$ cat config.mk
export PLATFORM = asap7
export DESIGN_NAME = mlp_job_arbiter
export DESIGN_NICKNAME = d
export VERILOG_FILES = /design/src/rtl/mlp_job_arbiter.sv
export SDC_FILE = /design/constraint.sdc
export NUM_CORES = 1
export LEC_CHECK = 0
export ABC_AREA = 1
export BUFFER_PORTS_ARGS = -buffer_cell BUFx2_ASAP7_75t_R
export CORE_UTILIZATION = 40
export CORNER = TC
export DETAILED_ROUTE_END_ITERATION = 8
export MAX_ROUTING_LAYER = M5
export SKIP_CTS_REPAIR_TIMING = 1
export SLEW_MARGIN = 20
export SYNTH_ARGS = -nofsm -noshare
export SYNTH_HDL_FRONTEND = slang
export SYNTH_SLANG_ARGS = --single-unit
$ cat constraint.sdc
# times in ps, capacitances in fF
create_clock -name clk -period 700 [get_ports clk]
set_clock_uncertainty 10 [all_clocks]
set_input_delay 70 -clock clk [delete_from_list [all_inputs] [get_ports clk]]
set_output_delay 70 -clock clk [all_outputs]
set_load 0.5 [all_outputs]
$ cat src/rtl/mlp_job_arbiter.sv
// Round-robin job arbiter sharing one MLP accelerator among R requesters.
// Launches one inference at a time, guards it with a watchdog, and returns ID-tagged results.
//
// state  | meaning
// IDLE   | arbitrate; grant one requester and latch its input vector
// LAUNCH | pulse mlp_init for one cycle
// WAIT   | wait for mlp_ready or watchdog expiry
// RESP   | present the response until rsp_ready
module mlp_job_arbiter #(
  parameter int WORD_SIZE = 8,
  parameter int N         = 2,
  parameter int R         = 4,
  parameter int TIMEOUT   = 255,
  localparam int IDW      = $clog2(R),
  localparam int VW       = N * WORD_SIZE
) (
  input  logic             clk,
  input  logic             n_rst,
  input  logic [R-1:0]     req_valid,
  input  logic [R*VW-1:0]  req_data,
  output logic [R-1:0]     req_ready,
  output logic             rsp_valid,
  output logic [IDW-1:0]   rsp_id,
  output logic [VW-1:0]    rsp_data,
  output logic             rsp_err,
  input  logic             rsp_ready,
  output logic             mlp_init,
  output logic [VW-1:0]    mlp_inputs,
  input  logic             mlp_ready,
  input  logic [VW-1:0]    mlp_outputs,
  output logic             mlp_rst_n,
  output logic             busy,
  output logic [15:0]      job_count
);

  localparam int TW = (TIMEOUT > 0) ? $clog2(TIMEOUT + 1) : 1;
  localparam logic [TW-1:0] TIMEOUT_T = TW'(TIMEOUT);

  typedef enum logic [1:0] {
    S_IDLE   = 2'd0,
    S_LAUNCH = 2'd1,
    S_WAIT   = 2'd2,
    S_RESP   = 2'd3
  } state_t;

  state_t         state, state_d;
  logic [IDW-1:0] rr_ptr;
  logic [TW-1:0]  timer;
  logic           rst_hold;
  logic           grant_any;
  logic [IDW-1:0] grant_idx;
  logic           tmo_fire;
  int             scan;

  // Rotating priority scan starting at rr_ptr; the first valid requester wins.
  always_comb begin
    grant_any = 1'b0;
    grant_idx = '0;
    scan      = 0;
    for (int i = 0; i < R; i++) begin
      scan = int'(rr_ptr) + i;
      if (scan >= R) scan = scan - R;
      if (!grant_any && req_valid[scan]) begin
        grant_any = 1'b1;
        grant_idx = IDW'(scan);
      end
    end
  end

  always_comb begin
    req_ready = '0;
    if (state == S_IDLE && grant_any) req_ready[grant_idx] = 1'b1;
  end

  always_comb begin
    state_d  = state;
    tmo_fire = 1'b0;
    case (state)
      S_IDLE:   if (grant_any) state_d = S_LAUNCH;
      S_LAUNCH: state_d = S_WAIT;
      S_WAIT: begin
        if (mlp_ready) begin
          state_d = S_RESP;
        end else if (TIMEOUT != 0 && timer == TIMEOUT_T) begin
          tmo_fire = 1'b1;
          state_d  = S_RESP;
        end
      end
      S_RESP:   if (rsp_ready) state_d = S_IDLE;
      default:  state_d = S_IDLE;
    endcase
  end

  always_ff @(posedge clk or negedge n_rst) begin
    if (!n_rst) begin
      state      <= S_IDLE;
      rr_ptr     <= '0;
      timer      <= '0;
      rst_hold   <= 1'b0;
      rsp_valid  <= 1'b0;
      rsp_id     <= '0;
      rsp_data   <= '0;
      rsp_err    <= 1'b0;
      mlp_init   <= 1'b0;
      mlp_inputs <= '0;
      mlp_rst_n  <= 1'b0;
      busy       <= 1'b0;
      job_count  <= '0;
    end else begin
      state     <= state_d;
      busy      <= (state_d != S_IDLE);
      mlp_init  <= (state == S_IDLE) && grant_any;
      // Watchdog expiry holds the MLP in reset for two cycles.
      mlp_rst_n <= !(tmo_fire || rst_hold);
      rst_hold  <= tmo_fire;
      case (state)
        S_IDLE: begin
          if (grant_any) begin
            mlp_inputs <= req_data[grant_idx*VW +: VW];
            rsp_id     <= grant_idx;
          end
        end
        S_LAUNCH: timer <= '0;
        S_WAIT: begin
          timer <= timer + 1'b1;
          if (mlp_ready) begin
            rsp_data  <= mlp_outputs;
            rsp_err   <= 1'b0;
            rsp_valid <= 1'b1;
          end else if (tmo_fire) begin
            rsp_data  <= '0;
            rsp_err   <= 1'b1;
            rsp_valid <= 1'b1;
          end
        end
        S_RESP: begin
          if (rsp_ready) begin
            rsp_valid <= 1'b0;
            rr_ptr    <= (rsp_id == IDW'(R - 1)) ? '0 : rsp_id + 1'b1;
            job_count <= job_count + 16'd1;
          end
        end
        default: ;
      endcase
    end
  end

endmodule
==> results of run 1 <==
-- cell families after synthesis --
kind of cell | Yosys count
other | 1
AND/OR/NAND/NOR | 190
AO/OA/AOI/OAI | 117
flip-flops | 68
buffers and inverters | 114
XOR/XNOR | 16
-- flip-flops by register name, summed over array words and instances, names as in the netlist --
| name | flops |
|---|---|
| timer | 8 |
| state | 2 |
| job_count | 16 |
| rsp_err | 1 |
| busy | 1 |
| rsp_valid | 1 |
| rsp_id | 2 |
| mlp_inputs | 16 |
| rst_hold | 1 |
| rsp_data | 16 |
| mlp_init | 1 |
| rr_ptr | 2 |
| mlp_rst_n | 1 |
-- worst reg2reg max path: stages (launching register included) --
cell	delay (ps)
DFFASRHQNx1	111
INVx2	47
NAND2x1	24
AOI21x1	23
NOR2x1	31
AND2x2	33
NAND2x2	77
INVx3	28
BUFx3	52
OAI21x1	46
NAND2x1	14
AOI21x1	19
NAND2x2	9
-- cell usage after synthesis (all sizes together) --
master / number
INV: 90
OAI21: 38
DFFASRHQN: 68
AO32: 7
NOR3: 2
AND2: 29
AO21: 15
NAND2: 78
BUF: 24
OA21: 18
NAND3: 17
OR3: 6
OR4: 5
TIEHI: 1
OAI22: 16
XNOR2: 1
AOI21: 23
NOR2: 24
XOR2: 15
AND3: 29
-- routing by layer --
metal | vias to the layer above | global-route usage [%] | part of all wire [%] | routed length, um
M2 | 2693 | 18.94 | 42 | 611
M7 | - | - | 0 | 0
M4 | 73 | 3.547 | 10 | 149
M3 | 299 | 14.62 | 44 | 637
M6 | 0 | - | 0 | 0
M5 | 0 | 2.909 | 4.3 | 63
M1 | 1957 | - | - | -
-- path summary, 6_finish.rpt --
path                            slack (ps)        endpoint
worst min register to register          45    rsp_data[14]
worst max register to register         171   mlp_inputs[2]
worst max-delay path                   105    req_ready[1]
min in group asynchronous               42     rsp_data[9]
max in group asynchronous              579  mlp_inputs[10]
worst min-delay path                    19     rsp_data[1]
-- stage by stage --
stage	util [%]	instance area, um2
after CTS	51.03	83.57
final	51.03	83.57
after floorplan	-	70.19
after global placement	49.72	81.43
after global routing	51.03	83.57
after detailed placement	49.90	81.72
-- power by group through the flow --
stage	Combinational [mW]	Clock, mW	Sequential [mW]
after CTS	0.491	0.0885	0.190
after global routing	0.515	0.0921	0.193
after detailed placement	0.490	0	0.193
final	0.488	0.0862	0.190
after global placement	0.484	0	0.192
after floorplan	0.427	0	0.186
-- final cells by class --
cell class	count	area (um2)
Tap cell	94	2.741
Sequential cell	68	25.78
Fill cell	903	80.20
Clock inverter	4	0.3499
Tie cell	68	2.974
Inverter	90	3.995
Timing Repair Buffer	151	11.20
Multi-Input combinational cell	323	35.04
Clock buffer	12	1.502
==> metrics.md, run 1 <==
| Metric | Value |
|---|---|
| Critical path, cell by cell | `INVx2 -> NAND2x1 -> NAND2x1 -> OR3x1 -> NAND2x1 -> NOR2x2 -> BUFx3 -> AND2x2 -> BUFx2` |
| Setup TNS | `0 ps` |
| CTS tree | `built` |
| Ports | `147` |
| XOR/XNOR Fraction of Synth Area | `3.837%` |
| Compound-Gate Fraction of Synth Area | `between 15 and 20%` |
| Total CTS buffers | `9` |
| Rows | `47` |
| # diodes | `0` |
| Tightest Hold Check Type | `input pin to flop` |
| Critical path depth | `9` |
| Hold Violations, Final | `0` |
| Final std cells w/o fill | `a little over 800` |
| Synthesized area per cell | `about 0.13 um2` |
| Clock sink total | `68` |
| Total number of vias | `about 5000` |
| Vias/cell | `6.200` |
| Period utilization | `a little under nine tenths` |
| Worst R2R Path Depth | `12` |
| Critical Setup Path Class | `flop to primary output` |
| Post-synthesis cell type count | `31` |
| Final min period | `595.3 ps` |
| Fin nets | `799` |
| Crit-path leading delay family | `simple AND/OR/NAND/NOR gates` |
| Final slew viol count | `0` |
| Clock Latency Late Sink | `about 64 ps` |
| Max-slew headroom | `around 29%` |
| Drt first-iter violations | `107` |
| Logic pwr share | `a little under two thirds` |
| Commonest non-fill, non-tap cell in the layout | `BUFx2` |
| Max frequency | `1680 MHz` |
| Worst setup startpoint | `rr_ptr[0]` |
| Die span in y | `around 15 um` |
| Main area contributors after synthesis | `DFFASRHQNx1 38%, NAND2x1 8.6%, OAI21x1 6.6%` |
| Simple-gate share of the synthesized area | `between 20 and 30%` |
| Gpl congestion | `0.6244` |
| Routed WL | `~1500 um` |
| Sw Share | `47.42%` |
| Synth-to-Final Area Change | `24.26%` |
| Net switching power | `between 0.3 and 0.4 mW` |
| Fraction of the mapped netlist area in adder cells | `0%` |
| Hold Crit Start | `mlp_outputs[1]` |
| Largest net degree at the start of global routing | `69` |
| First-pass GRT wire length | `around 2400 um` |
| Register area share after synthesis | `38.33%` |
| Setup WS pre-CTS | `between 150 and 200 ps` |
| Top cell type's share of synthesized area | `38.33%` |
| FF+latch count, synth | `between 60 and 70` |
| Setup violations, final | `0` |
| Min-Delay Path Depth | `3` |
| Leakage | `around 57 nW` |
| WP data required | `620 ps` |
| Seq pwr share | `approximately a quarter` |
| Core Footprint | `between 150 and 200 um2` |
| Placed cell count | `about 800` |
| Port Buffers | `around 150` |
| RSZ-0062 raised after global routing | `no` |
| Maximum capacitance violations | `0` |
| Global Route Usage Sum | `around a tenth` |
| Crit path arrival time | `just over 500 ps` |
| Slowest stage delay, CP | `114 ps` |
| Pint | `0.4017 mW` |
| Total power after layout | `around 0.76 mW` |
| Starting Density | `between 40% and 50%` |
| Clock transition at the registers of the reported paths | `roughly 23 ps` |
| Die area | `roughly 220 um2` |
| Fin worst setup slack | `104.7 ps` |
| Die width | `~15 um` |
| Antenna-violating nets left | `0` |
| Commonest non-fill, non-tap cells in the layout | `146 x BUFx2, 87 x INVx1, 68 x DFFASRHQNx1, 68 x TIEHIx1, 66 x NAND2x1` |
| Crit path buf inv count | `3` |
| Cell mode on critical path | `NAND2x1` |
| CP max FO | `21` |
| CP Capture Type | `primary output` |
| Peak VDD IR | `approximately 2.7 mV` |
| CP Launch Type | `flop` |
| Number of H-tree levels | `3` |
| Pre-antenna DRT Iters | `3` |
| Total grt overflow | `0` |
| DRC | `0` |
| Worst r2r src | `rr_ptr[0]` |
| Status | `finished clean` |
| Power Density | `about 9000 mW/mm2` |
| Average wire per standard cell | `approximately 1.8 um` |
| Cell Area, Synth | `between 60 and 70 um2` |
| Fraction of layout cells with a size suffix above 1 | `34.64%` |
| Cell taking the most area after synthesis | `DFFASRHQNx1` |
| WHS | `between 15 and 20 ps` |
| Slowest cell on crit path | `DFFASRHQNx1` |
| Synthesis Warnings | `1` |
| Slew @ Worst Pin | `around 230 ps` |
| Clock buffer depth | `2` |
| Vias in the first global route | `approximately 4900` |
| Final HPWL DP | `approximately 1100 um` |
| Clk pwr share | `11.3%` |
| Combinational family with the most area after synthesis | `simple AND/OR/NAND/NOR gates` |
| Clock Tree Root | `BUFx4` |
| Synthesized instance count | `506` |
No activity file was read; power rests on OpenSTA's default activity.
==> run 2: changes to the inputs <==
--- a/config.mk
+++ b/config.mk
@@ -9,6 +9,7 @@
 export BUFFER_PORTS_ARGS = -buffer_cell BUFx2_ASAP7_75t_R
 export CORE_UTILIZATION = 40
 export CORNER = TC
+export CTS_BUF_LIST = BUFx8_ASAP7_75t_R
 export DETAILED_ROUTE_END_ITERATION = 8
 export MAX_ROUTING_LAYER = M5
 export SKIP_CTS_REPAIR_TIMING = 1
==> constraint.sdc (replaced) <==
# times in ps, capacitances in fF
create_clock -name clk -period 696 [get_ports clk]
set_clock_uncertainty 10 [all_clocks]
set_input_delay 69.6 -clock clk [delete_from_list [all_inputs] [get_ports clk]]
set_output_delay 69.6 -clock clk [all_outputs]
set_load 0.5 [all_outputs]
==> run 2 against run 1 <==
Sequential share of layout area is 0.23 points lower. Worst hold slack better by 11 ps. Count of clock-buffer cells in the layout is the same. Combinational power is 0.8% higher. First-iteration DRC count is 11% lower. Global-route usage up 0.050 points. Critical path type unchanged.
==> metrics.md, run 2 (synthesized netlist as in run 1, its figures left out) <==
| Metric | Value |
|---|---|
| Average wire per standard cell | `approximately 1.8 um` |
| Number of H-tree levels | `3` |
| Setup TNS | `0 ps` |
| Peak VDD IR | `between 3 and 4 mV` |
| Tightest Hold Check Type | `input pin to flop` |
| WP data required | `roughly 600 ps` |
| RSZ-0062 raised after global routing | `no` |
| Final HPWL DP | `1127 um` |
| Net switching power | `about 0.37 mW` |
| Die area | `roughly 220 um2` |
| Logic pwr share | `a little over 60%` |
| Die span in y | `roughly 15 um` |
| Pint | `~0.42 mW` |
| Global Route Usage Sum | `between 10% and 20%` |
| Die width | `14.97 um` |
| Vias/cell | `approximately 6.2` |
| Total power after layout | `around 0.8 mW` |
| First-pass GRT wire length | `2401 um` |
| Rows | `47` |
| Power Density | `between 9000 and 10000 mW/mm2` |
| Clock transition at the registers of the reported paths | `about 16 ps` |
| Clk pwr share | `13.5%` |
| Pre-antenna DRT Iters | `4` |
| Antenna-violating nets left | `0` |
| Leakage | `57.79 nW` |
| Period utilization | `between 80% and 90%` |
| Commonest non-fill, non-tap cell in the layout | `BUFx2` |
| Sw Share | `between 40% and 50%` |
| # diodes | `0` |
| Routed WL | `between 1000 and 1500 um` |
| Port Buffers | `around 150` |
| Seq pwr share | `roughly a quarter` |
| CP Launch Type | `flop` |
| Largest net degree at the start of global routing | `between 60 and 70` |
| Maximum capacitance violations | `0` |
| Starting Density | `between 40% and 50%` |
| Total number of vias | `just over 5000` |
| Clock sink total | `just under 70` |
| Total CTS buffers | `9` |
| Commonest non-fill, non-tap cells in the layout | `146 x BUFx2, 87 x INVx1, 68 x DFFASRHQNx1, 68 x TIEHIx1, 66 x NAND2x1` |
| Cell mode on critical path | `NAND2x1` |
| Ports | `~150` |
| Biggest regs | `job_count (16), mlp_inputs (16), rsp_data (16)` |
| Crit path arrival time | `approximately 500 ps` |
| Synth-to-Final Area Change | `25.19%` |
| Crit-path leading delay family | `simple AND/OR/NAND/NOR gates` |
| Slowest stage delay, CP | `112 ps` |
| Max frequency | `around 1700 MHz` |
| Critical Setup Path Class | `flop to primary output` |
| Fin nets | `approximately 800` |
| CP Capture Type | `primary output` |
| Final slew viol count | `0` |
| Core Footprint | `around 160 um2` |
| Slowest cell on crit path | `DFFASRHQNx1` |
| DRC | `0` |
| CP max FO | `21` |
| Gpl congestion | `0.6242` |
| Drt first-iter violations | `95` |
| Slew @ Worst Pin | `around 260 ps` |
| Hold Violations, Final | `0` |
| Max-slew headroom | `approximately a fifth` |
| CTS tree | `built` |
| Fin util | `51.41%` |
| Crit path buf inv count | `3` |
| Fin worst setup slack | `115.2 ps` |
| Status | `finished clean` |
| Setup violations, final | `0` |
| Clock buffer depth | `2` |
| Fraction of layout cells with a size suffix above 1 | `between 30% and 40%` |
| Setup WS pre-CTS | `between 150 and 200 ps` |
| Final min period | `580.8 ps` |
| Clock Latency Late Sink | `54 ps` |
| Total grt overflow | `0` |
| Vias in the first global route | `4946` |
| Critical path, cell by cell | `INVx2 -> NAND2x1 -> NAND2x1 -> OR3x1 -> NAND2x1 -> NOR2x2 -> BUFx3 -> AND2x2 -> BUFx2` |
| Clock Tree Root | `BUFx8` |
-- run 2: cell count changes in the layout (fill, tap and decap cells not counted) --
cell    change
INVx3       -2
BUFx8      +11
BUFx10      -2
BUFx4       -9
INVx4       +2
-- run 2: final cells by class --
cell class | instances | area, um2
inverters | 90 | 3.995
multi-input cells | 323 | 35.04
clock inverters | 4 | 0.3791
clock buffers | 12 | 2.100
flip-flops and latches | 68 | 25.78
repair buffers | 151 | 11.20
fillers | 892 | 79.58
tie cells | 68 | 2.974
well taps | 94 | 2.741
-- run 2: power by group through the flow --
stage	combinational [mW]	clock, mW	sequential, mW
4_1_cts	0.494	0.110	0.192
6_report	0.492	0.107	0.192
5_1_grt	0.518	0.114	0.195
3_3_place_gp	0.487	0	0.194
3_5_place_dp	0.493	0	0.195
2_1_floorplan	0.429	0	0.187
-- run 2: tightest hold or removal path: stages --
cell,delay (ps)
BUFx2,15
NAND2x1,12
OAI22x1,10
-- run 2: per-stage QoR --
step / area (um2) / cells / hold WS, ps
2_1_floorplan: 70.19 / 573 / 38.44
3_3_place_gp: 81.43 / 792 / 45.02
3_5_place_dp: 81.72 / 794 / 45.80
4_1_cts: 84.20 / 810 / 27.89
5_1_grt: 84.20 / 810 / 27.59
6_report: 84.20 / 810 / 29.97
-- run 2: worst paths after layout --
path,startpoint,end,slack [ps],depth (start not counted)
setup / recovery,rr_ptr[0],req_ready[1],115,9
hold / removal,mlp_outputs[1],rsp_data[1],30,3
setup reg to reg,rr_ptr[0],mlp_inputs[7],171,12
hold reg to reg,rsp_data[14],rsp_data[14],45,1
max in group asynchronous,n_rst,mlp_inputs[7],562,2
min in group asynchronous,n_rst,rsp_data[9],37,2
-- run 2: routing by layer --
metal / GRT usage [%] / wire length, um / up-vias
M1: - / - / 1957
M7: - / 0 / -
M6: - / 0 / 0
M4: 3.337 / 141 / 67
M5: 2.999 / 65 / 0
M2: 19.04 / 610 / 2742
M3: 14.81 / 645 / 285
==> run 3: changes to the inputs <==
--- a/config.mk
+++ b/config.mk
@@ -12,6 +12,7 @@
 export CTS_BUF_LIST = BUFx8_ASAP7_75t_R
 export DETAILED_ROUTE_END_ITERATION = 8
 export MAX_ROUTING_LAYER = M5
+export PLACE_DENSITY = 0.67
 export SKIP_CTS_REPAIR_TIMING = 1
 export SLEW_MARGIN = 20
 export SYNTH_ARGS = -nofsm -noshare
==> constraint.sdc (replaced) <==
# times in ps, capacitances in fF
create_clock -name clk -period 480 [get_ports clk]
set_clock_uncertainty 10 [all_clocks]
set_input_delay 48 -clock clk [delete_from_list [all_inputs] [get_ports clk]]
set_output_delay 48 -clock clk [all_outputs]
set_load 0.5 [all_outputs]
==> run 3 against run 2 <==
Sequential power grew 43%. Global-route usage grew 0.19 points. Sequential share of layout area shrank 0.23 points. Clock power grew 34%. Final cell count grew 1.1%. Routed wire length grew 1.8%. Power grew 45%. Design area grew 0.74%. Worst hold slack lost 25 ps. Critical path type unchanged. Largest power group unchanged.
==> metrics.md, run 3 (synthesized netlist as in run 1, its figures left out) <==
| Metric | Value |
|---|---|
| Status | `finished clean` |
| Clock Tree Root | `BUFx8` |
| Slowest stage delay, CP | `~88 ps` |
| Fin nets | `slightly above 800` |
| Drt first-iter violations | `~130` |
| Power Density | `13550 mW/mm2` |
| Max-slew headroom | `roughly 45%` |
| Pre-antenna DRT Iters | `4` |
| Tightest Hold Check Type | `input pin to async pin` |
| Slew @ Worst Pin | `175.4 ps` |
| Number of H-tree levels | `3` |
| Clock sink total | `roughly 70` |
| DRC | `0` |
| WHS | `about 5 ps` |
| Largest net degree at the start of global routing | `55` |
| RSZ-0062 raised after global routing | `no` |
| Clock buffer depth | `2` |
| Setup TNS | `0 ps` |
| Gpl congestion | `0.6583` |
| Core Footprint | `163.8 um2` |
| Routed WL | `1489 um` |
| Critical path, cell by cell | `INVx1 -> AOI21x1 -> NOR2x1 -> AND2x2 -> NAND2x2 -> BUFx4f -> AO21x1 -> NOR2x1 -> BUFx2` |
| CP Launch Type | `flop` |
| Final slew viol count | `0` |
| Hold Violations, Final | `0` |
| Average wire per standard cell | `between 1.5 and 2 um` |
| CP max FO | `33` |
| Period utilization | `approximately 96%` |
| Starting Density | `about two fifths` |
| Setup violations, final | `0` |
| Commonest non-fill, non-tap cells in the layout | `147 x BUFx2, 87 x INVx1, 68 x DFFASRHQNx1, 68 x TIEHIx1, 66 x NAND2x1` |
| Total number of vias | `5142` |
| Die width | `roughly 15 um` |
| Final min period | `~460 ps` |
| CTS tree | `built` |
| Cell mode on critical path | `NOR2x1` |
| Max frequency | `approximately 2200 MHz` |
| Worst R2R Path Depth | `11` |
| CP Capture Type | `primary output` |
| Vias in the first global route | `slightly above 5000` |
| Synth-to-Final Area Change | `26.12%` |
| Fin area | `about 85 um2` |
| Die area | `about 220 um2` |
| R2r setup slk | `~70 ps` |
| Global Route Usage Sum | `a little over a tenth` |
| Slowest cell on crit path | `DFFASRHQNx1` |
| Die span in y | `approximately 15 um` |
| Dpl cell area | `between 80 and 90 um2` |
| Critical Setup Path Class | `flop to primary output` |
| Clock Latency Late Sink | `about 54 ps` |
| Total CTS buffers | `9` |
| Crit path arrival time | `just over 400 ps` |
| Port Buffers | `between 100 and 150` |
| Biggest regs | `job_count (16), mlp_inputs (16), rsp_data (16)` |
| Commonest non-fill, non-tap cell in the layout | `BUFx2` |
| WP data required | `422 ps` |
| Ports | `~150` |
| First-pass GRT wire length | `between 2000 and 2500 um` |
| Maximum capacitance violations | `0` |
| Reg2Reg Capture Point | `mlp_inputs[1]` |
| Final HPWL DP | `between 1000 and 1500 um` |
| Worst r2r src | `rr_ptr[0]` |
| Rows | `47` |
| Antenna-violating nets left | `0` |
| Vias/cell | `6.278` |
| Fraction of layout cells with a size suffix above 1 | `35.31%` |
| Total grt overflow | `0` |
| # diodes | `0` |
| Clock transition at the registers of the reported paths | `15 ps` |
| Peak VDD IR | `between 3 and 4 mV` |
| Leakage | `just under 60 nW` |
==> run 3: cell count changes in the layout (fill, tap and decap cells not counted), sizes merged <==
cell  delta
NOR2     +1
BUF      +8
==> run 3: cell type report <==
class	instances	area, um2
clock buffers	11	1.925
clock inverters	4	0.2916
fillers	877	78.95
inverters	90	3.995
multi-input cells	324	35.12
flip-flops and latches	68	25.78
well taps	94	2.741
tie cells	68	2.974
repair buffers	160	12.00
==> run 3: worst max-delay path, delay by kind of cell (launching register included) <==
kind                   cells  cell delay (ps)
AO/OA/AOI/OAI              2               62
AND/OR/NAND/NOR            4               90
flip-flops                 1               88
buffers and inverters      3              105
==> run 3: how the worst max path moves through the flow <==
stage,startpoint,to,depth (start not counted)
final,rr_ptr[1],req_ready[0],9
after global routing,rr_ptr[1],req_ready[0],9
after CTS,rr_ptr[1],req_ready[1],9
after detailed placement,rr_ptr[1],req_ready[1],9
after global placement,rr_ptr[1],req_ready[1],9
after floorplan,rr_ptr[0],req_ready[1],9
==> run 3: power breakdown <==
group | switching [mW] | internal [mW] | total [mW] | leakage, nW
logic | 0.432 | 0.301 | 0.734 | 44.4
clock network | 0.0622 | 0.0805 | 0.143 | 2.93
registers | 0.0395 | 0.234 | 0.274 | 11.2
==> run 3: per-layer routing <==
layer,vias up,wire length (um),GRT usage [%]
M1,1976,-,-
M2,2785,610,20.50
M6,0,0,-
M7,-,0,-
M5,0,65,2.763
M3,309,656,14.67
M4,72,157,2.970
==> run 3: stage by stage <==
stage	cells	total power [mW]	worst slack [ps]	utilization, %
after CTS	814	1.148	3.656	51.52
after detailed placement	799	1.003	67.73	50.16
after global routing	819	1.205	3.187	51.79
after global placement	799	0.9953	71.76	50.16
final	819	1.150	18.28	51.79
after floorplan	573	0.8934	98.77	-
